Note: the PDK is modified. The flow below ran on ASAP7 with modified .lib files, in which the cells' delays, pin capacitances and power were randomly rescaled. The results are therefore not those of the original ASAP7. The other PDK files (.lef, .gds, wire RC) are unchanged.

==> config.mk <==
export PLATFORM = asap7
export DESIGN_NAME = ring_stop
export DESIGN_NICKNAME = d
export VERILOG_FILES = /design/src/rtl/lotr_pkg.sv /design/src/rtl/ring_stop_fifo.sv /design/src/rtl/ring_stop.sv
export SDC_FILE = /design/constraint.sdc
export NUM_CORES = 1
export LEC_CHECK = 0
export ABC_CLOCK_PERIOD_IN_PS = 520
export BC_NLDM_LIB_FILES = /design/modified/asap7sc7p5t_AO_RVT_FF_nldm_211120.lib /design/modified/asap7sc7p5t_INVBUF_RVT_FF_nldm_220122.lib /design/modified/asap7sc7p5t_OA_RVT_FF_nldm_211120.lib /design/modified/asap7sc7p5t_SIMPLE_RVT_FF_nldm_211120.lib /design/modified/asap7sc7p5t_SEQ_RVT_FF_nldm_220123.lib
export BUFFER_PORTS_ARGS = -buffer_cell BUFx2_ASAP7_75t_R
export CAP_MARGIN = 15
export CORE_MARGIN = 1
export CORE_UTILIZATION = 44
export CORNER = BC
export CTS_CLUSTER_DIAMETER = 20
export DETAILED_ROUTE_END_ITERATION = 8
export GPL_ROUTABILITY_DRIVEN = 0
export PLACE_DENSITY_LB_ADDON = 0.12
export SETUP_SLACK_MARGIN = 50.0
export SYNTH_ARGS = -nofsm -noshare
export SYNTH_HDL_FRONTEND = slang
export SYNTH_SLANG_ARGS = --single-unit
==> constraint.sdc <==
# times in ps, capacitances in fF
create_clock -name QClk -period 520 [get_ports QClk]
set_input_delay 0 -clock QClk [delete_from_list [all_inputs] [get_ports QClk]]
set_output_delay 0 -clock QClk [all_outputs]
set_load 3 [all_outputs]
==> src/rtl/lotr_pkg.sv <==
// Shared ring field widths, opcode encoding and packet payload for the LOTR ring fabric.
package lotr_pkg;

  localparam int unsigned REQUESTOR_W = 10;
  localparam int unsigned ADDR_W      = 32;
  localparam int unsigned DATA_W      = 32;
  localparam int unsigned ID_W        = 8;
  localparam int unsigned PERF_W      = 16;

  typedef enum logic [1:0] {
    RD     = 2'd0,
    WR     = 2'd1,
    RD_RSP = 2'd2,
    WR_RSP = 2'd3
  } t_opcode;

  typedef struct packed {
    logic [REQUESTOR_W-1:0] requestor;
    t_opcode                opcode;
    logic [ADDR_W-1:0]      address;
    logic [DATA_W-1:0]      data;
  } t_ring_pkt;

  localparam int unsigned PKT_W = $bits(t_ring_pkt);

  // Requests are routed by the tile ID in the top address byte.
  function automatic logic req_targets(input t_ring_pkt pkt, input logic [ID_W-1:0] id);
    return pkt.address[ADDR_W-1 -: ID_W] == id;
  endfunction

  // Responses return to the tile encoded in the upper requestor bits.
  function automatic logic rsp_targets(input t_ring_pkt pkt, input logic [ID_W-1:0] id);
    return pkt.requestor[REQUESTOR_W-1 -: ID_W] == id;
  endfunction

endpackage

==> src/rtl/ring_stop_fifo.sv <==
// Power-of-two injection FIFO: valid/ready push side, pop strobe on the head.
// A pop in the same cycle frees a slot, so a full FIFO still accepts a push.
module ring_stop_fifo #(
  parameter int unsigned DEPTH = 4,
  parameter int unsigned WIDTH = 8
) (
  input  logic             clk,
  input  logic             rst_n,
  input  logic             push_valid,
  output logic             push_ready_c,
  input  logic [WIDTH-1:0] push_data,
  input  logic             pop,
  output logic             head_valid_c,
  output logic [WIDTH-1:0] head_data_c
);

  localparam int unsigned PTR_W = (DEPTH > 1) ? $clog2(DEPTH) : 1;
  localparam int unsigned CNT_W = $clog2(DEPTH) + 1;

  logic [WIDTH-1:0] mem [DEPTH];
  logic [PTR_W-1:0] wr_ptr;
  logic [PTR_W-1:0] rd_ptr;
  logic [CNT_W-1:0] count;
  logic             full;
  logic             do_push;
  logic             do_pop;

  assign head_valid_c = (count != '0);
  assign head_data_c  = mem[rd_ptr];
  assign full         = (count == CNT_W'(DEPTH));
  assign do_pop       = pop && head_valid_c;
  assign push_ready_c = !full || do_pop;
  assign do_push      = push_valid && push_ready_c;

  // Storage needs no reset: entries are only read while count says they are live.
  always_ff @(posedge clk) begin
    if (do_push) begin
      mem[wr_ptr] <= push_data;
    end
  end

  always_ff @(posedge clk or negedge rst_n) begin
    if (!rst_n) begin
      wr_ptr <= '0;
      rd_ptr <= '0;
      count  <= '0;
    end else begin
      if (do_push) begin
        wr_ptr <= wr_ptr + PTR_W'(1);
      end
      if (do_pop) begin
        rd_ptr <= rd_ptr + PTR_W'(1);
      end
      count <= count + CNT_W'(do_push) - CNT_W'(do_pop);
    end
  end

endmodule

==> src/rtl/ring_stop.sv <==
// Ring stop: two-stage request/response ring slots with local ejection and FIFO-backed injection.
// Optional RING_STOP_PERF_EN adds saturating forward/inject/eject slot counters.
module ring_stop
  import lotr_pkg::*;
#(
  parameter int unsigned INJ_DEPTH = 4
) (
  input  logic                   QClk,
  input  logic                   RstQnnnL,
  input  logic [ID_W-1:0]        CoreID,

  input  logic                   RingReqInValidQ500H,
  input  logic [REQUESTOR_W-1:0] RingReqInRequestorQ500H,
  input  t_opcode                RingReqInOpcodeQ500H,
  input  logic [ADDR_W-1:0]      RingReqInAddressQ500H,
  input  logic [DATA_W-1:0]      RingReqInDataQ500H,

  input  logic                   RingRspInValidQ500H,
  input  logic [REQUESTOR_W-1:0] RingRspInRequestorQ500H,
  input  t_opcode                RingRspInOpcodeQ500H,
  input  logic [ADDR_W-1:0]      RingRspInAddressQ500H,
  input  logic [DATA_W-1:0]      RingRspInDataQ500H,

  output logic                   RingReqOutValidQ502H,
  output logic [REQUESTOR_W-1:0] RingReqOutRequestorQ502H,
  output t_opcode                RingReqOutOpcodeQ502H,
  output logic [ADDR_W-1:0]      RingReqOutAddressQ502H,
  output logic [DATA_W-1:0]      RingReqOutDataQ502H,

  output logic                   RingRspOutValidQ502H,
  output logic [REQUESTOR_W-1:0] RingRspOutRequestorQ502H,
  output t_opcode                RingRspOutOpcodeQ502H,
  output logic [ADDR_W-1:0]      RingRspOutAddressQ502H,
  output logic [DATA_W-1:0]      RingRspOutDataQ502H,

  input  logic                   CoreReqValid,
  input  logic [REQUESTOR_W-1:0] CoreReqRequestor,
  input  t_opcode                CoreReqOpcode,
  input  logic [ADDR_W-1:0]      CoreReqAddress,
  input  logic [DATA_W-1:0]      CoreReqData,
  output logic                   CoreReqReady,

  input  logic                   TgtRspValid,
  input  logic [REQUESTOR_W-1:0] TgtRspRequestor,
  input  t_opcode                TgtRspOpcode,
  input  logic [ADDR_W-1:0]      TgtRspAddress,
  input  logic [DATA_W-1:0]      TgtRspData,
  output logic                   TgtRspReady,

  output logic                   EjReqValidQ502H,
  output logic [REQUESTOR_W-1:0] EjReqRequestorQ502H,
  output t_opcode                EjReqOpcodeQ502H,
  output logic [ADDR_W-1:0]      EjReqAddressQ502H,
  output logic [DATA_W-1:0]      EjReqDataQ502H,

  output logic                   EjRspValidQ502H,
  output logic [REQUESTOR_W-1:0] EjRspRequestorQ502H,
  output t_opcode                EjRspOpcodeQ502H,
  output logic [ADDR_W-1:0]      EjRspAddressQ502H,
  output logic [DATA_W-1:0]      EjRspDataQ502H
`ifdef RING_STOP_PERF_EN
  ,
  output logic [PERF_W-1:0]      PerfFwdCnt,
  output logic [PERF_W-1:0]      PerfInjCnt,
  output logic [PERF_W-1:0]      PerfEjCnt
`endif
);

  t_ring_pkt req_in_pkt;
  t_ring_pkt rsp_in_pkt;
  t_ring_pkt core_pkt;
  t_ring_pkt tgt_pkt;

  assign req_in_pkt = '{requestor: RingReqInRequestorQ500H, opcode: RingReqInOpcodeQ500H,
                        address: RingReqInAddressQ500H, data: RingReqInDataQ500H};
  assign rsp_in_pkt = '{requestor: RingRspInRequestorQ500H, opcode: RingRspInOpcodeQ500H,
                        address: RingRspInAddressQ500H, data: RingRspInDataQ500H};
  assign core_pkt   = '{requestor: CoreReqRequestor, opcode: CoreReqOpcode,
                        address: CoreReqAddress, data: CoreReqData};
  assign tgt_pkt    = '{requestor: TgtRspRequestor, opcode: TgtRspOpcode,
                        address: TgtRspAddress, data: TgtRspData};

  // Injection ports stay closed during reset and for the first cycle after release.
  logic inj_en;

  always_ff @(posedge QClk or negedge RstQnnnL) begin
    if (!RstQnnnL) begin
      inj_en <= 1'b0;
    end else begin
      inj_en <= 1'b1;
    end
  end

  // Q501 slot registers
  logic      req_v1;
  logic      rsp_v1;
  t_ring_pkt req_p1;
  t_ring_pkt rsp_p1;

  always_ff @(posedge QClk or negedge RstQnnnL) begin
    if (!RstQnnnL) begin
      req_v1 <= 1'b0;
      rsp_v1 <= 1'b0;
      req_p1 <= '0;
      rsp_p1 <= '0;
    end else begin
      req_v1 <= RingReqInValidQ500H;
      rsp_v1 <= RingRspInValidQ500H;
      req_p1 <= req_in_pkt;
      rsp_p1 <= rsp_in_pkt;
    end
  end

  logic      req_fifo_ready_c;
  logic      rsp_fifo_ready_c;
  logic      req_head_valid_c;
  logic      rsp_head_valid_c;
  t_ring_pkt req_head_c;
  t_ring_pkt rsp_head_c;
  logic      req_ej_c;
  logic      rsp_ej_c;
  logic      req_fwd_c;
  logic      rsp_fwd_c;
  logic      req_inj_c;
  logic      rsp_inj_c;

  // Slot decision: eject if addressed here, else forward; a free or freed slot takes the FIFO head.
  always_comb begin
    req_ej_c  = 1'b0;
    rsp_ej_c  = 1'b0;
    req_fwd_c = 1'b0;
    rsp_fwd_c = 1'b0;
    if (req_v1) begin
      req_ej_c  = req_targets(req_p1, CoreID);
      req_fwd_c = !req_ej_c;
    end
    if (rsp_v1) begin
      rsp_ej_c  = rsp_targets(rsp_p1, CoreID);
      rsp_fwd_c = !rsp_ej_c;
    end
    req_inj_c = !req_fwd_c && req_head_valid_c;
    rsp_inj_c = !rsp_fwd_c && rsp_head_valid_c;
  end

  ring_stop_fifo #(
    .DEPTH (INJ_DEPTH),
    .WIDTH (PKT_W)
  ) u_req_fifo (
    .clk          (QClk),
    .rst_n        (RstQnnnL),
    .push_valid   (CoreReqValid && inj_en),
    .push_ready_c (req_fifo_ready_c),
    .push_data    (core_pkt),
    .pop          (req_inj_c),
    .head_valid_c (req_head_valid_c),
    .head_data_c  (req_head_c)
  );

  ring_stop_fifo #(
    .DEPTH (INJ_DEPTH),
    .WIDTH (PKT_W)
  ) u_rsp_fifo (
    .clk          (QClk),
    .rst_n        (RstQnnnL),
    .push_valid   (TgtRspValid && inj_en),
    .push_ready_c (rsp_fifo_ready_c),
    .push_data    (tgt_pkt),
    .pop          (rsp_inj_c),
    .head_valid_c (rsp_head_valid_c),
    .head_data_c  (rsp_head_c)
  );

  assign CoreReqReady = inj_en && req_fifo_ready_c;
  assign TgtRspReady  = inj_en && rsp_fifo_ready_c;

  // Q502 output registers; empty slots carry all-zero fields.
  logic      req_out_v;
  logic      rsp_out_v;
  logic      ej_req_v;
  logic      ej_rsp_v;
  t_ring_pkt req_out_p;
  t_ring_pkt rsp_out_p;
  t_ring_pkt ej_req_p;
  t_ring_pkt ej_rsp_p;

  always_ff @(posedge QClk or negedge RstQnnnL) begin
    if (!RstQnnnL) begin
      req_out_v <= 1'b0;
      rsp_out_v <= 1'b0;
      ej_req_v  <= 1'b0;
      ej_rsp_v  <= 1'b0;
      req_out_p <= '0;
      rsp_out_p <= '0;
      ej_req_p  <= '0;
      ej_rsp_p  <= '0;
    end else begin
      req_out_v <= req_fwd_c || req_inj_c;
      rsp_out_v <= rsp_fwd_c || rsp_inj_c;
      ej_req_v  <= req_ej_c;
      ej_rsp_v  <= rsp_ej_c;
      req_out_p <= req_fwd_c ? req_p1 : (req_inj_c ? req_head_c : '0);
      rsp_out_p <= rsp_fwd_c ? rsp_p1 : (rsp_inj_c ? rsp_head_c : '0);
      ej_req_p  <= req_ej_c ? req_p1 : '0;
      ej_rsp_p  <= rsp_ej_c ? rsp_p1 : '0;
    end
  end

  assign RingReqOutValidQ502H     = req_out_v;
  assign RingReqOutRequestorQ502H = req_out_p.requestor;
  assign RingReqOutOpcodeQ502H    = req_out_p.opcode;
  assign RingReqOutAddressQ502H   = req_out_p.address;
  assign RingReqOutDataQ502H      = req_out_p.data;

  assign RingRspOutValidQ502H     = rsp_out_v;
  assign RingRspOutRequestorQ502H = rsp_out_p.requestor;
  assign RingRspOutOpcodeQ502H    = rsp_out_p.opcode;
  assign RingRspOutAddressQ502H   = rsp_out_p.address;
  assign RingRspOutDataQ502H      = rsp_out_p.data;

  assign EjReqValidQ502H          = ej_req_v;
  assign EjReqRequestorQ502H      = ej_req_p.requestor;
  assign EjReqOpcodeQ502H         = ej_req_p.opcode;
  assign EjReqAddressQ502H        = ej_req_p.address;
  assign EjReqDataQ502H           = ej_req_p.data;

  assign EjRspValidQ502H          = ej_rsp_v;
  assign EjRspRequestorQ502H      = ej_rsp_p.requestor;
  assign EjRspOpcodeQ502H         = ej_rsp_p.opcode;
  assign EjRspAddressQ502H        = ej_rsp_p.address;
  assign EjRspDataQ502H           = ej_rsp_p.data;

`ifdef RING_STOP_PERF_EN
  logic [PERF_W-1:0] fwd_cnt;
  logic [PERF_W-1:0] inj_cnt;
  logic [PERF_W-1:0] ej_cnt;

  // Up to two events per cycle (one per ring); saturate instead of wrapping.
  function automatic logic [PERF_W-1:0] sat_add(input logic [PERF_W-1:0] cnt, input logic [1:0] inc);
    logic [PERF_W:0] sum;
    sum = {1'b0, cnt} + (PERF_W+1)'(inc);
    return sum[PERF_W] ? {PERF_W{1'b1}} : sum[PERF_W-1:0];
  endfunction

  always_ff @(posedge QClk or negedge RstQnnnL) begin
    if (!RstQnnnL) begin
      fwd_cnt <= '0;
      inj_cnt <= '0;
      ej_cnt  <= '0;
    end else begin
      fwd_cnt <= sat_add(fwd_cnt, 2'(req_fwd_c) + 2'(rsp_fwd_c));
      inj_cnt <= sat_add(inj_cnt, 2'(req_inj_c) + 2'(rsp_inj_c));
      ej_cnt  <= sat_add(ej_cnt,  2'(req_ej_c)  + 2'(rsp_ej_c));
    end
  end

  assign PerfFwdCnt = fwd_cnt;
  assign PerfInjCnt = inj_cnt;
  assign PerfEjCnt  = ej_cnt;
`endif

endmodule

==> asap7_excerpts/config.mk <==
# Excerpt of asap7/config.mk
# A value set with ?= is a default, which the design's own settings replace.
export DONT_USE_CELLS          = *x1p*_ASAP7* *xp*_ASAP7*
export DONT_USE_CELLS          += SDF* ICG*
export PLACE_DENSITY ?= 0.60
export MIN_ROUTING_LAYER       ?= M2
export MIN_CLK_ROUTING_LAYER   ?= M4
export MAX_ROUTING_LAYER       ?= M7
==> asap7_excerpts/tech.lef <==
# Excerpt of asap7/lef/asap7_tech_1x_201209.lef
LAYER M1
  TYPE ROUTING ;
  DIRECTION VERTICAL ;
  PITCH 0.036 ;
  WIDTH 0.018 ;
END M1
LAYER M2
  TYPE ROUTING ;
  DIRECTION HORIZONTAL ;
  WIDTH 0.018 ;
  PITCH 0.045 0.036 ;
END M2
LAYER M3
  TYPE ROUTING ;
  DIRECTION VERTICAL ;
  PITCH 0.036 ;
  WIDTH 0.018 ;
END M3
LAYER M4
  TYPE ROUTING ;
  DIRECTION HORIZONTAL ;
  PITCH 0.048 ;
  WIDTH 0.024 ;
END M4
LAYER M5
  TYPE ROUTING ;
  DIRECTION VERTICAL ;
  PITCH 0.048 ;
  WIDTH 0.024 ;
END M5
LAYER M6
  TYPE ROUTING ;
  DIRECTION HORIZONTAL ;
  PITCH 0.064 ;
  WIDTH 0.032 ;
END M6
LAYER M7
  TYPE ROUTING ;
  DIRECTION VERTICAL ;
  PITCH 0.064 ;
  WIDTH 0.032 ;
  TYPE ROUTING ;
  DIRECTION VERTICAL ;
END M7
# Excerpt of asap7/lef/asap7sc7p5t_28_R_1x_220121a.lef
SITE asap7sc7p5t
  CLASS CORE ;
  SIZE 0.054 BY 0.270 ;
END asap7sc7p5t
==> asap7_excerpts/setRC.tcl <==
# Excerpt of asap7/setRC.tcl
# kohm/um and fF/um, for estimates until the routed wires are extracted.
set_layer_rc -layer M2 -resistance 4.62311E-02 -capacitance 1.84542E-01
set_layer_rc -layer M3 -resistance 3.63251E-02 -capacitance 1.53955E-01
set_layer_rc -layer M4 -resistance 2.03083E-02 -capacitance 1.89434E-01
set_layer_rc -layer M5 -resistance 1.93005E-02 -capacitance 1.71593E-01
set_layer_rc -layer M6 -resistance 1.18619E-02 -capacitance 1.76146E-01
set_layer_rc -layer M7 -resistance 1.25311E-02 -capacitance 1.47030E-01
set_wire_rc -signal -resistance 3.23151E-02 -capacitance 1.73323E-01
set_wire_rc -clock -resistance 5.13971E-02 -capacitance 1.44549E-01
==> asap7_excerpts/modified/cells.lib <==
/* modified .lib (not the original values) */
/* Excerpt of the modified library that the flow read. It holds, for a selection of cell families,
   the type with the most total area after synthesis of the first run. Some cells of the worst setup
   path after synthesis of the first run are included. Some of that path's arcs have their delay
   table, with only the index points near the path's slews and loads. Of an arc's conditions, only
   those that set its delay on the path are kept. Further tables are examples, with their first few
   index points only. All files have the units and conditions of the first. Everything else is left
   out. */
/* /design/modified/asap7sc7p5t_AO_RVT_FF_nldm_211120.lib (modified) */
library (asap7sc7p5t_AO_RVT_FF_nldm_211120) {
  delay_model : table_lookup;
  capacitive_load_unit (1,ff);
  leakage_power_unit : "1pW";
  time_unit : "1ps";
  voltage_unit : "1V";
  nom_voltage : 0.77;
  lu_table_template (delay_template_7x7_x1) {
    variable_1 : input_net_transition;
    variable_2 : total_output_net_capacitance;
  }
  cell (AO21x1_ASAP7_75t_R) {
    area : 0.08748;
    leakage_power () {
      value : 37.7269;
    }
    pin (Y) {
      direction : output;
      function : "(A1 * A2) + (B)";
      timing () {
        related_pin : "A1";
        timing_sense : positive_unate;
        timing_type : combinational;
        cell_rise (delay_template_7x7_x1) {
          index_1 ("5, 10, 20");
          index_2 ("0.72, 1.44, 2.88");
          values ( \
            "7.62941, 9.03687, 11.5579", \
            "8.17265, 9.58241, 12.1", \
            "9.07209, 10.5076, 13.0521" \
          );
        }
      }
    }
    pin (A1) {
      direction : input;
      capacitance : 0.632408;
    }
    pin (A2) {
      direction : input;
      capacitance : 0.646856;
    }
    pin (B) {
      direction : input;
      capacitance : 0.647152;
    }
  }
}
/* /design/modified/asap7sc7p5t_INVBUF_RVT_FF_nldm_220122.lib (modified) */
library (asap7sc7p5t_INVBUF_RVT_FF_nldm_211120) {
  lu_table_template (delay_template_7x7_x1) {
    variable_1 : input_net_transition;
    variable_2 : total_output_net_capacitance;
  }
  power_lut_template (power_template_7x7_x1) {
    variable_1 : input_transition_time;
    variable_2 : total_output_net_capacitance;
  }
  cell (BUFx2_ASAP7_75t_R) {
    area : 0.0729;
    leakage_power () {
      value : 46.9684;
    }
    pin (Y) {
      direction : output;
      function : "A";
      timing () {
        related_pin : "A";
        timing_sense : positive_unate;
        timing_type : combinational;
        cell_rise (delay_template_7x7_x1) {
          index_1 ("10, 20");
          index_2 ("1.44, 2.88, 5.76");
          values ( \
            "13.3688, 15.5142, 19.3305", \
            "15.9102, 18.0422, 21.8489" \
          );
        }
      }
    }
    pin (A) {
      direction : input;
      capacitance : 0.536649;
    }
  }
  cell (INVx1_ASAP7_75t_R) {
    area : 0.04374;
    leakage_power () {
      value : 31.3116;
    }
    pin (Y) {
      direction : output;
      function : "!A";
      timing () {
        related_pin : "A";
        timing_sense : negative_unate;
        timing_type : combinational;
        cell_rise (delay_template_7x7_x1) {
          index_1 ("5, 10, 20");
          index_2 ("0.72, 1.44");
          values ( \
            "2.93439, 4.05016", \
            "3.76945, 5.00027", \
            "4.95121, 6.58612" \
          );
        }
      }
      internal_power () {
        related_pin : "A";
        rise_power (power_template_7x7_x1) {
          index_1 ("5, 10");
          index_2 ("0.72, 1.44, 2.88");
          values ( \
            "0.213876, 0.220273, 0.225521", \
            "0.205926, 0.209776, 0.213672" \
          );
        }
      }
    }
    pin (A) {
      direction : input;
      capacitance : 0.60167;
    }
  }
}
/* /design/modified/asap7sc7p5t_OA_RVT_FF_nldm_211120.lib (modified) */
library (asap7sc7p5t_OA_RVT_FF_nldm_211120) {
  lu_table_template (delay_template_7x7_x1) {
    variable_1 : input_net_transition;
    variable_2 : total_output_net_capacitance;
  }
  power_lut_template (power_template_7x7_x1) {
    variable_1 : input_transition_time;
    variable_2 : total_output_net_capacitance;
  }
  cell (OA21x2_ASAP7_75t_R) {
    area : 0.10206;
    leakage_power () {
      value : 80.5072;
    }
    pin (Y) {
      direction : output;
      function : "(A1 * B) + (A2 * B)";
      timing () {
        related_pin : "A1";
        timing_sense : positive_unate;
        timing_type : combinational;
        cell_rise (delay_template_7x7_x1) {
          index_1 ("5, 10, 20");
          index_2 ("1.44, 2.88, 5.76");
          values ( \
            "11.5195, 13.3833, 16.5759", \
            "12.5959, 14.4601, 17.6502", \
            "14.6596, 16.5046, 19.6882" \
          );
        }
      }
      internal_power () {
        related_pin : "B";
        when : "(!A1 * A2)";
        rise_power (power_template_7x7_x1) {
          index_1 ("5, 10, 20");
          index_2 ("1.44, 2.88, 5.76");
          values ( \
            "0.338283, 0.353938, 0.371383", \
            "0.329091, 0.343707, 0.362079", \
            "0.321681, 0.33214, 0.338583" \
          );
        }
      }
    }
    pin (A1) {
      direction : input;
      capacitance : 0.69256;
    }
    pin (A2) {
      direction : input;
      capacitance : 0.726309;
    }
    pin (B) {
      direction : input;
      capacitance : 0.71268;
    }
  }
}
/* /design/modified/asap7sc7p5t_SIMPLE_RVT_FF_nldm_211120.lib (modified) */
library (asap7sc7p5t_SIMPLE_RVT_FF_nldm_250407) {
  lu_table_template (delay_template_7x7) {
    variable_1 : input_net_transition;
    variable_2 : total_output_net_capacitance;
  }
  cell (AND3x1_ASAP7_75t_R) {
    area : 0.08748;
    cell_leakage_power : 46.4273;
    leakage_power () {
      value : 46.4273;
    }
    pin (Y) {
      direction : output;
      function : "(A * B * C)";
      timing () {
        related_pin : "C";
        timing_sense : positive_unate;
        timing_type : combinational;
        cell_rise (delay_template_7x7) {
          index_1 ("5, 10, 20");
          index_2 ("1.44, 2.88");
          values ( \
            "18.7524, 22.9819", \
            "19.3841, 23.616", \
            "20.531, 24.7743" \
          );
        }
      }
    }
    pin (A) {
      direction : input;
      capacitance : 0.692521;
    }
    pin (B) {
      direction : input;
      capacitance : 0.649194;
    }
    pin (C) {
      direction : input;
      capacitance : 0.684142;
    }
  }
  cell (FAx1_ASAP7_75t_R) {
    area : 0.20412;
    cell_leakage_power : 141.067;
    leakage_power () {
      value : 141.067;
    }
    pin (CON) {
      direction : output;
      function : "(!A * !B) + (!A * !CI) + (!B * !CI)";
      timing () {
        related_pin : "B";
        timing_sense : negative_unate;
        timing_type : combinational;
        when : "(A * !CI)";
        cell_fall (delay_template_7x7) {
          index_1 ("10, 20, 40");
          index_2 ("0.72, 1.44");
          values ( \
            "9.76673, 11.971", \
            "11.8534, 14.0756", \
            "14.8386, 17.7132" \
          );
        }
      }
    }
    pin (SN) {
      direction : output;
      function : "(A * B * !CI) + (A * !B * CI) + (!A * B * CI) + (!A * !B * !CI)";
    }
    pin (A) {
      direction : input;
      capacitance : 2.28847;
    }
    pin (B) {
      direction : input;
      capacitance : 2.51102;
    }
    pin (CI) {
      direction : input;
      capacitance : 1.84944;
    }
  }
  cell (NAND2x1_ASAP7_75t_R) {
    area : 0.08748;
    cell_leakage_power : 46.0044;
    leakage_power () {
      value : 46.0044;
    }
    pin (Y) {
      direction : output;
      function : "(!A) + (!B)";
      timing () {
        related_pin : "A";
        timing_sense : negative_unate;
        timing_type : combinational;
        cell_rise (delay_template_7x7) {
          index_1 ("5, 10, 20");
          index_2 ("0.72, 1.44");
          values ( \
            "5.9713, 7.51304", \
            "7.23336, 8.78431", \
            "9.46661, 11.312" \
          );
        }
      }
    }
    pin (A) {
      direction : input;
      capacitance : 0.873974;
    }
    pin (B) {
      direction : input;
      capacitance : 0.875246;
    }
  }
  cell (NOR2x1_ASAP7_75t_R) {
    area : 0.08748;
    cell_leakage_power : 33.0285;
    leakage_power () {
      value : 33.0285;
    }
    pin (Y) {
      direction : output;
      function : "(!A * !B)";
      timing () {
        related_pin : "A";
        timing_sense : negative_unate;
        timing_type : combinational;
        cell_rise (delay_template_7x7) {
          index_1 ("5, 10, 20");
          index_2 ("0.72, 1.44, 2.88");
          values ( \
            "5.07968, 6.49394, 9.26006", \
            "5.9921, 7.4515, 10.2315", \
            "7.16759, 8.9076, 11.9966" \
          );
        }
      }
    }
    pin (A) {
      direction : input;
      capacitance : 1.02407;
    }
    pin (B) {
      direction : input;
      capacitance : 1.03794;
    }
  }
  cell (OR3x1_ASAP7_75t_R) {
    area : 0.08748;
    cell_leakage_power : 38.5876;
    leakage_power () {
      value : 38.5876;
    }
    pin (Y) {
      direction : output;
      function : "(A) + (B) + (C)";
      timing () {
        related_pin : "A";
        timing_sense : positive_unate;
        timing_type : combinational;
        cell_rise (delay_template_7x7) {
          index_1 ("5, 10");
          index_2 ("0.72, 1.44, 2.88");
          values ( \
            "10.1852, 12.3074, 16.2851", \
            "11.62, 13.7449, 17.7303" \
          );
        }
      }
    }
    pin (A) {
      direction : input;
      capacitance : 0.562178;
    }
    pin (B) {
      direction : input;
      capacitance : 0.527341;
    }
    pin (C) {
      direction : input;
      capacitance : 0.55579;
    }
  }
  cell (TIEHIx1_ASAP7_75t_R) {
    area : 0.04374;
    cell_leakage_power : 0.830252;
    leakage_power () {
      value : 0.830252;
    }
    pin (H) {
      direction : output;
      function : "1";
    }
  }
  cell (XNOR2x2_ASAP7_75t_R) {
    area : 0.16038;
    cell_leakage_power : 126.579;
    leakage_power () {
      value : 126.579;
    }
    pin (Y) {
      direction : output;
      function : "(A * B) + (!A * !B)";
      timing () {
        related_pin : "A";
        timing_sense : non_unate;
        timing_type : combinational;
        cell_rise (delay_template_7x7) {
          index_1 ("5, 10, 20, 40");
          index_2 ("1.44, 2.88, 5.76");
          values ( \
            "15.1368, 16.792, 19.7637", \
            "15.9802, 17.6394, 20.608", \
            "17.4564, 19.1134, 22.0898", \
            "19.5809, 21.2377, 24.2129" \
          );
        }
      }
    }
    pin (A) {
      direction : input;
      capacitance : 1.19046;
    }
    pin (B) {
      direction : input;
      capacitance : 1.11577;
    }
  }
}
/* /design/modified/asap7sc7p5t_SEQ_RVT_FF_nldm_220123.lib (modified) */
library (asap7sc7p5t_SEQ_RVT_FF_nldm_220123) {
  lu_table_template (delay_template_7x7) {
    variable_1 : input_net_transition;
    variable_2 : total_output_net_capacitance;
  }
  power_lut_template (passive_power_template_7x1) {
    variable_1 : input_transition_time;
  }
  cell (DFFASRHQNx1_ASAP7_75t_R) {
    area : 0.37908;
    leakage_power () {
      value : 125.843;
    }
    pin (QN) {
      direction : output;
      function : "IQN";
      timing () {
        related_pin : "CLK";
        timing_sense : non_unate;
        timing_type : rising_edge;
        cell_rise (delay_template_7x7) {
          index_1 ("5, 10");
          index_2 ("2.88, 5.76");
          values ( \
            "35.6552, 43.1072", \
            "36.8317, 44.2822" \
          );
        }
      }
    }
    pin (CLK) {
      direction : input;
      capacitance : 0.52831;
      internal_power () {
        when : "(!D * !RESETN * !SETN * !QN)";
        rise_power (passive_power_template_7x1) {
          index_1 ("5, 10, 20");
          values ( \
            "0.344535, 0.33955, 0.334721" \
          );
        }
      }
    }
    pin (D) {
      direction : input;
      capacitance : 0.6546;
    }
    pin (RESETN) {
      direction : input;
      capacitance : 0.843054;
    }
    pin (SETN) {
      direction : input;
      capacitance : 1.22268;
    }
    ff (IQN,IQNN) {
      clear : "!SETN";
      clocked_on : "CLK";
      next_state : "!D";
      preset : "!RESETN";
    }
  }
}
The following results are with the modified .lib, not the original.
Cells and area after synthesis of the first run, for the excerpt's cell types

Cells by type:

| cell                          | count | area (µm²) |
|---|---|---|
| DFFASRHQNx1                   | 477   | 180.821 |
| OA21x2                        | 534   | 54.500 |
| INVx1                         | 940   | 41.116 |
| OR3x1                         | 391   | 34.205 |
| NAND2x1                       | 308   | 26.944 |
| BUFx2                         | 282   | 20.558 |
| AO21x1                        | 232   | 20.295 |
| NOR2x1                        | 159   | 13.909 |
| AND3x1                        | 79    | 6.911 |
| XNOR2x2                       | 30    | 4.811 |
| FAx1                          | 2     | 0.408 |
| TIEHIx1                       | 1     | 0.044 |
| types not in the excerpt (15) | 1,345 | 262.425 |
| total                         | 4,780 | 666.948 |

Slew, load and delay along the worst setup path after synthesis of the first run

No wires, ideal clock.

Path kind: register -> register
Clock arrival at the launching flip-flop: 0.0 ps

Arcs:

| cell        | timing arc | edges        | input transition (ps) | fanout | load capacitance (fF) | arc delay (ps) | arrival at the output (ps) |
|---|---|---|---|---|---|---|---|
| DFFASRHQNx1 | CLK -> QN  | rise -> rise | 0.0                   | 4      | 3.90                  | 37.1           | 37.1 |
| XOR2x2      | B -> Y     | rise -> rise | 25.6                  | 1      | 0.67                  | 20.6           | 57.7 |
| AND4x1      | D -> Y     | rise -> rise | 5.1                   | 2      | 1.52                  | 23.5           | 81.2 |
| AO21x1      | A2 -> Y    | rise -> rise | 14.4                  | 8      | 4.29                  | 15.4           | 96.6 |
| BUFx2       | A -> Y     | rise -> rise | 17.5                  | 10     | 5.31                  | 20.6           | 117.2 |
| AO21x1      | A1 -> Y    | rise -> rise | 17.5                  | 2      | 1.87                  | 11.0           | 128.2 |
| AND3x1      | C -> Y     | rise -> rise | 8.9                   | 1      | 2.51                  | 22.4           | 150.6 |
| FAx1        | B -> CON   | rise -> fall | 18.4                  | 1      | 1.19                  | 13.0           | 163.6 |
| XNOR2x2     | A -> Y     | fall -> rise | 17.6                  | 1      | 0.65                  | 16.2           | 179.8 |

Arrival time: 179.8 ps
Data required time: 508.8 ps
Setup slack: 329.0 ps

The following results are with the modified .lib, not the original.
==> out/qor.yml, run 1 <==
synthTopCellsByArea: "DFFASRHQNx1, DFFHQNx1, OA21x2"
critPathTopFamily: "simple AND/OR/NAND/NOR gates"
end_kind: "flip-flop"
chipHeight_um: 40.9
setup_ws_ps: 155
antenna_left: 0
drtPass1Iterations: 4
grt_pass1_vias: 46000
power.leakage_nw: 303
power_frac_comb_pct: 47.1
synth_top_area_share_pct: 27.1
final.min_clock_period_ps: 365
hold_viol: 0
die_w_um: 40.9
clock-root-buffer: "BUFx8"
ys_ff_latch: 1085
grt_first_pass_wirelength_um: 25700
avgSynthCellArea_um2: 0.140
synth.most_common_cell: "INVx1"
vias_per_cell: 6.66
finalWirelength_um: 19300
synth_warnings: 1
io_buffers: 627
hp-class: "input pin to flip-flop"
slowest_delay_ps: 76
nets: 8392
dp_hpwl_um: 10500
cts_tree: "built"
grt_start_max_net_pins: 122
fp.coreArea_mm2: 0.00150
required_ps: 590
cp_max_fo: 45
cts_made_buffers: 60
floorplan.die_area_mm2: 0.00168
drv_slew: 0
seq_power_share_pct: 32.1
dp_slack_ps: 177
critPathBufInv: 2
drt_iter0_drc: 1285
row_count: 143
skew_ps: 12.6
synth_cell_type_count: 27
period_share_pct: 70.2
drcViolationCount: 0
crit_chain: "XNOR2x2 > OR4x1 > OA211x2 > OR2x2 > BUFx3 > OA21x2 > BUFx2"
htree_num_levels: 2
drv_cap: 0
status: "completed"
p_clk_share_pct: 20.7
vias: 56500
ys_seq_area_share_pct: 53.7
crit_slowest_cell: "OR2x2"
total_power_mw: 17.3
reg2reg_depth: 7
wire_per_inst_um: 2.28
postSynth.asyncResetShare_pct: 44.0
track_usage_pct: 12.1
arrival_ps: 435
power.density_mw_per_mm2: 18700
diodes: 0
worstSetupPathDepth: 7
insertion_delay_ps: 81
fmax_ghz: 2.74
cts_sinks: 1085
synth_flop_cell: "DFFHQNx1"
synthCells: 4780
grt_overflow: 0
slew_headroom_pct: 0.891
synth_common_cells: "INVx1, DFFHQNx1, OA21x2"
netSwitchingPower_mw: 4.47
placed_cells_incl_taps: 5945
peakVddDrop_mv: 8.95
crit_type: "flip-flop to flip-flop"
initial_utilization_pct: 44.4
areaGrowthSynthToFinish_pct: 38.9
switching_share_pct: 25.8
whs_path_depth: 8
drive_gt1_share_pct: 52.9
setup_viol: 0
startpoint_type: "flip-flop"
netlist.top_cell.by_area: "DFFASRHQNx1"
ctsLongestPathBuffers: 3
rsz0062_at_grt: "no"
worstMarginPinSlew_ps: 317
finalSetupTns_ps: 0
pin_count: 628
syn-cell-area_um2: 667
cts.clk_slew.worst_paths_ps: 19
final_cells: 8480
p_int_mw: 12.9
==> logic make-up (layout without fill, tap and decap cells) <==
family | after synthesis | count (layout) | synth area share [%]
adders and majority gates | 2 | 2 | 0.0612
DFF | 1085 | 1085 | 53.7
buffers and inverters | 1304 | 4169 | 10.5
AOI/OAI and AO/OA | 1380 | 1380 | 22.0
other | 1 | 478 | 0.00656
and+or+nand+nor | 962 | 962 | 12.7
xor gates and xnor gates | 46 | 46 | 1.11
==> final timing paths <==
| kind | from | endpoint | slack [ps] |
|---|---|---|---|
| setup / recovery | rsp_p1[69]$_DFF_PN0_ | u_rsp_fifo.mem[1][13]$_DFFE_PP_ | 155 |
| hold / removal | CoreReqAddress[25] | u_req_fifo.mem[1][57]$_DFFE_PP_ | 5 |
| setup reg to reg | rsp_p1[69]$_DFF_PN0_ | u_rsp_fifo.mem[1][13]$_DFFE_PP_ | 155 |
| hold reg to reg | rsp_p1[26]$_DFF_PN0_ | EjRspDataQ502H[26]$_DFF_PN0_ | 21 |
| max in group asynchronous | RstQnnnL | req_p1[29]$_DFF_PN0_ | 319 |
| min in group asynchronous | RstQnnnL | rsp_p1[8]$_DFF_PN0_ | 10 |
==> final cells by class <==
cell class                      count  area (um2)
Clock buffer                       92        23.8
Inverter                          940        41.1
Multi-Input combinational cell   2390         239
Tie cell                          478        20.9
Tap cell                          358        10.4
Sequential cell                  1085         358
Timing Repair Buffer             3117         231
Fill cell                        7630         575
Clock inverter                     20        2.29
==> registers in the layout, summed over array words and instances (netlist names), 3 cells and up <==
signal                    cells
rsp_p1                       76
EjRspAddressQ502H            32
u_rsp_fifo.count              3
RingReqOutAddressQ502H       32
req_p1                       76
EjReqDataQ502H               32
EjReqAddressQ502H            32
RingRspOutAddressQ502H       32
u_req_fifo.count              3
EjReqRequestorQ502H          10
EjRspRequestorQ502H          10
RingReqOutDataQ502H          32
EjRspDataQ502H               32
u_rsp_fifo.mem              304
RingRspOutRequestorQ502H     10
RingRspOutDataQ502H          32
u_req_fifo.mem              304
RingReqOutRequestorQ502H     10
==> power groups by stage <==
stage          combinational [mW]  sequential (mW)  clock (mW)
6_report                     8.17             5.57        3.59
5_1_grt                      8.41             5.62        3.70
4_1_cts                      7.76             5.57        3.61
3_5_place_dp                 6.91             5.66           0
3_3_place_gp                 6.90             5.65           0
2_1_floorplan                6.15             5.59           0
==> cell usage in the layout (no fill, tap or decap), types with 2 or more instances in the layout <==
cell	count
INVx4	6
INVx1	939
BUFx3	46
BUFx4f	4
OR3x1	383
XNOR2x2	30
NOR2x2	2
BUFx2	3054
BUFx6f	20
AND2x2	8
BUFx12	4
AO21x1	232
BUFx8	15
OA21x2	534
NOR2x1	158
DFFHQNx1	608
OAI21x1	152
INVx5	2
DFFASRHQNx1	477
NAND2x1	308
AND3x1	79
TIEHIx1	478
BUFx5	3
INVx3	9
OA211x2	459
XOR2x2	16
OR4x2	2
OR4x1	4
CKINVDCx6p67	2
OR3x2	8
FAx1	2
BUFx24	2
BUFx16f	61
OR2x2	5
AND4x1	4
==> repair_timing <==
action	in CTS	in global routing
setup buffers	0	0
hold buffers	1214	1208
endpoints found under the hold margin	960	456
==> worst reg2reg max path, delay by kind of cell, from the launching register on <==
family | cells | stage delay, ps
buffers and inverters | 2 | 61
AO/OA/AOI/OAI | 2 | 102
XOR/XNOR | 1 | 21
AND/OR/NAND/NOR | 2 | 131
flip-flops | 1 | 42
==> per-stage QoR <==
step / hold slack (ps) / cell area, um2 / utilization (%)
final: 4.54 / 926 / 61.7
after global routing: -0.649 / 926 / 61.7
after CTS: -69.7 / 838 / 55.8
after detailed placement: 2.56 / 723 / 48.2
after global placement: 2.49 / 722 / 48.1
after floorplan: -13.0 / 688 / -
==> layer usage <==
metal	wire length [um]	GRT usage, %
M2	6740	27.8
M3	10100	26.3
M4	1780	2.49
M5	667	2.47
M6	0	0
M7	0	0
Power figures use the tool's default switching activity.
==> run 2: changes to the inputs <==
ABC_CLOCK_PERIOD_IN_PS = 325   (was 520)
clock period = 325 ps   (was 520 ps; I/O delays follow)
The following results are with the modified .lib, not the original.
==> out/qor.yml, run 2 (synthesis results as in run 1) <==
areaGrowthSynthToFinish_pct: 39.1
startpoint_type: "flip-flop"
power_frac_comb_pct: 46.8
placed_cells_incl_taps: 5989
power.leakage_nw: 306
drt_iter0_drc: 1270
drcViolationCount: 0
cts_sinks: 1085
fillCellCount: 7367
switching_share_pct: 25.9
power.density_mw_per_mm2: 29600
crit_chain: "XNOR2x2 > OR4x1 > OA211x2 > BUFx3 > BUFx12f > OR3x1 > OA21x2"
row_count: 143
critPathBufInv: 2
die_w_um: 40.9
end_kind: "flip-flop"
arrival_ps: 371
crit_start: "rsp_p1[69]$_DFF_PN0_"
drv_slew: 46
track_usage_pct: 12.2
rsz0062_at_grt: "no"
fin_util_pct: 61.8
pin_count: 628
final_common_cell: "BUFx2"
drv_cap: 0
clock-root-buffer: "BUFx8"
period_share_pct: 92.6
slowest_delay_ps: 51
grt_start_max_net_pins: 164
skew_ps: 12.8
diodes: 0
final_cell_mix: "BUFx2, INVx1, DFFHQNx1"
antenna_left: 0
drtPass1Iterations: 6
cp_max_fo: 74
p_int_mw: 20.3
grt_first_pass_wirelength_um: 25900
crit_slowest_cell: "OR3x1"
seq_power_share_pct: 32.4
nets: 8382
cts.clk_slew.worst_paths_ps: 20
fp.coreArea_mm2: 0.00150
grt_overflow: 0
drive_gt1_share_pct: 52.9
reg.largest.list: "u_req_fifo.mem x304, u_rsp_fifo.mem x304"
htree_num_levels: 2
setup_viol: 0
final.min_clock_period_ps: 301
finalWirelength_um: 19400
required_ps: 395
initial_utilization_pct: 44.4
worstSetupPathDepth: 7
cts_made_buffers: 60
p_clk_share_pct: 20.8
critPathTopFamily: "simple AND/OR/NAND/NOR gates"
reg2reg_depth: 7
worst-r2r-setup-slack_ps: 24
finalSetupTns_ps: 0
cts_tree: "built"
final-seq-area_um2: 358
crit_type: "flip-flop to flip-flop"
netSwitchingPower_mw: 7.09
dpl_cell_area_um2: 728
wire_per_inst_um: 2.29
peakVddDrop_mv: 12.6
vias_per_cell: 6.69
dp_hpwl_um: 10800
chipHeight_um: 40.9
slew_headroom_pct: -13.1
whs_path_depth: 8
ctsLongestPathBuffers: 3
final_cells: 8470
floorplan.die_area_mm2: 0.00168
hp-class: "input pin to flip-flop"
status: "finished with violations"
multi_input_area_um2: 239
io_buffers: 627
worstHoldStart: "TgtRspAddress[5]"
insertion_delay_ps: 80
r2r_start: "rsp_p1[69]$_DFF_PN0_"
worstMarginPinSlew_ps: 362
hold_viol: 0
fmax_ghz: 3.32
grt_pass1_vias: 46600
design_area_um2: 928
vias: 56700
violations: "slew limit"
[run 2: changes by cell type in the layout (fill, tap and decap cells not counted), sizes merged]
cell   change
AO211      +1
BUF       -14
INV        +3
[run 2: layout make-up]
type,count,area share [%]
clock inverters,23,0.236
well taps,358,1.13
repair buffers,3106,25.0
clock buffers,89,2.54
tie cells,478,2.25
inverters,940,4.43
flip-flops and latches,1085,38.6
multi-input cells,2391,25.8
[run 2: worst paths after layout]
path,to
setup / recovery,u_rsp_fifo.mem[0][2]$_DFFE_PP_
hold / removal,u_rsp_fifo.mem[0][37]$_DFFE_PP_
setup reg to reg,u_rsp_fifo.mem[0][2]$_DFFE_PP_
hold reg to reg,EjReqDataQ502H[5]$_DFF_PN0_
max in group asynchronous,req_p1[64]$_DFF_PN0_
min in group asynchronous,EjReqDataQ502H[20]$_DFF_PN0_
[run 2: repair_timing]
action,CTS,global route
endpoints found under the hold margin,1144,405
pin swaps,1,1
endpoints found under the setup margin,2,31
cloned,2,0
setup buffers,2,11
hold buffers,1222,1132
[run 2: power by group through the flow]
stage | sequential [mW] | clock (mW) | combinational (mW)
after floorplan | 8.94 | 0 | 9.83
after global placement | 9.02 | 0 | 11.1
after detailed placement | 9.03 | 0 | 11.2
after CTS | 8.88 | 5.74 | 12.2
after global routing | 8.96 | 5.88 | 13.2
final | 8.88 | 5.71 | 12.8
[run 2: routing by layer]
layer  vias up  wire length (um)  GRT usage (%)
M7           -                12              0
M6          12                 0              0
M5          14               755           2.58
M4         668              1840           2.50
M3        3576             10100           26.6
M2       30900              6610           27.6
M1       21500                 -              -
[run 2: tightest hold or removal path: cells and delay by family]
kind,cells,cell delay [ps]
simple gates,1,11
buf+inv,6,64
compound gates,1,9
[run 2: per-stage QoR]
| stage | hold slack (ps) | setup WS, ps | power (mW) |
|---|---|---|---|
| 2_1_floorplan | -13.0 | 134 | 18.8 |
| 3_3_place_gp | 2.52 | 76.6 | 20.2 |
| 3_5_place_dp | 2.55 | 75.3 | 20.2 |
| 4_1_cts | -68.4 | 47.1 | 26.8 |
| 5_1_grt | -0.0573 | 47.9 | 28.0 |
| 6_report | 2.42 | 23.9 | 27.4 |
==> run 3: changes to the inputs <==
GPL_TIMING_DRIVEN = 0   (was default)
SETUP_SLACK_MARGIN = 30.0   (was 50.0)
SLEW_MARGIN = 5   (was default)
The following results are with the modified .lib, not the original.
==> out/qor.yml, run 3 (synthesis results as in run 1) <==
status: "completed"
slowest_delay_ps: 43
worstMarginPinSlew_ps: 289
hold_viol: 0
grt_start_max_net_pins: 115
fin_util_pct: 63.3
areaGrowthSynthToFinish_pct: 42.5
pin_count: 628
final_common_cell: "BUFx2"
drv_cap: 0
track_usage_pct: 12.9
final.min_clock_period_ps: 288
grt_pass1_vias: 48100
grt_overflow: 0
cts.clk_slew.worst_paths_ps: 22
placed_cells_incl_taps: 6246
antenna_left: 0
cp_max_fo: 10
finalWirelength_um: 20600
worstHoldStart: "CoreReqAddress[14]"
fp.coreArea_mm2: 0.00150
ctsLongestPathBuffers: 3
drtPass1Iterations: 6
clock-root-buffer: "BUFx8"
peakVddDrop_mv: 12.3
cts_sinks: 1085
dp_slack_ps: 86.5
drv_slew: 0
nets: 8731
diodes: 0
io_buffers: 627
vias: 58700
total_power_mw: 28.0
crit_chain: "XOR2x2 > AND4x2 > AO211x2 > BUFx3 > BUFx3 > AND2x2 > BUFx2"
drt_iter0_drc: 1312
drive_gt1_share_pct: 54.7
end_kind: "output port"
critPathBufInv: 3
crit_type: "flip-flop to output port"
final_cell_mix: "BUFx2, INVx1, DFFHQNx1"
dp_hpwl_um: 12900
crit_slowest_cell: "DFFASRHQNx1"
crit_start: "req_p1[61]$_DFF_PN0_"
setup_viol: 0
vias_per_cell: 6.66
floorplan.die_area_mm2: 0.00168
critPathMostFrequentCell: "BUFx3"
startpoint_type: "flip-flop"
period_share_pct: 88.7
grt_first_pass_wirelength_um: 27000
holdWs_ps: 3.05
initial_utilization_pct: 44.4
r2r_start: "rsp_p1[68]$_DFF_PN0_"
final_cells: 8821
hp-class: "input pin to flip-flop"
required_ps: 325
drcViolationCount: 0
power.density_mw_per_mm2: 29500
power.leakage_nw: 315
cts_made_buffers: 60
wire_per_inst_um: 2.33
slew_headroom_pct: 9.66
fillCellCount: 7724
fmax_ghz: 3.47
skew_ps: 15.2
cts_tree: "built"
die_w_um: 40.9
setup_ws_ps: 36.9
rsz0062_at_grt: "no"
arrival_ps: 288
htree_num_levels: 2
reg.largest.list: "u_req_fifo.mem x304, u_rsp_fifo.mem x304"
row_count: 143
insertion_delay_ps: 84
chipHeight_um: 40.9
critPathTopFamily: "buffers and inverters"
run 3: cell count changes in the layout (fill, tap and decap cells not counted), moves of 7 or more:
cell | before | now
OR3x1 | 383 | 391
BUFx6f | 44 | 20
BUFx2 | 2983 | 3357
INVx5 | 0 | 8
INVx4 | 1 | 8
OR3x2 | 8 | 0
run 3: cell type report:
cell class / instances / area, um2 / share of cell area [%]
flip-flops and latches: 1085 / 358 / 37.7
plain buffers: 364 / 29.1 / 3.06
clock inverters: 40 / 4.68 / 0.492
well taps: 358 / 10.4 / 1.10
multi-input cells: 2390 / 239 / 25.1
tie cells: 478 / 20.9 / 2.20
inverters: 940 / 41.1 / 4.33
repair buffers: 3092 / 227 / 23.9
clock buffers: 74 / 20.5 / 2.15
run 3: timing repair:
action | CTS | global route
hold buffers | 1274 | 1173
endpoints found under the hold margin | 1019 | 411
setup endpoints to repair | 2 | 2
pin swaps | 3 | 3
setup buffers | 8 | 6
run 3: path summary, 6_finish.rpt:
kind	to	slack, ps	depth (start not counted)
worst max-delay path	CoreReqReady	37	7
worst min-delay path	u_req_fifo.mem[2][46]$_DFFE_PP_	3	8
worst max register to register	u_rsp_fifo.count[1]$_DFF_PN0_	50	12
worst min register to register	EjRspDataQ502H[16]$_DFF_PN0_	22	1
max in group asynchronous	RingReqOutAddressQ502H[11]$_DFF_PN0_	79	9
min in group asynchronous	rsp_p1[35]$_DFF_PN0_	13	7
run 3: report_power, final:
group	internal, mW	switching (mW)	total (mW)
clock	3.43	1.96	5.39
combinational	9.11	4.62	13.7
sequential	7.99	0.893	8.89
run 3: per-stage QoR:
stage               setup TNS, ps  area, um2
CTS                             0        865
finish                          0        951
detailed placement              0        746
global route                    0        951
global placement          -136689        744
floorplan                       0        688
run 3: metal layers:
layer | vias up | routed length [um] | global-route usage [%]
M1 | 22200 | - | -
M2 | 31900 | 7020 | 28.7
M3 | 3971 | 10700 | 28.2
M4 | 672 | 1950 | 2.70
M5 | 4 | 852 | 3.11
M6 | 2 | 0 | 0
M7 | - | 0 | 0
run 3: worst reg2reg max path, stage by stage (launching register included):
cell and delay [ps]:
DFFASRHQNx1 37, BUFx3 18, XOR2x2 17, AND4x1 29, AO21x1 27, BUFx2 33, AO21x1 14, AND3x1 17
BUFx2 15, FAx1 20, BUFx2 15, INVx1 3, BUFx2 10
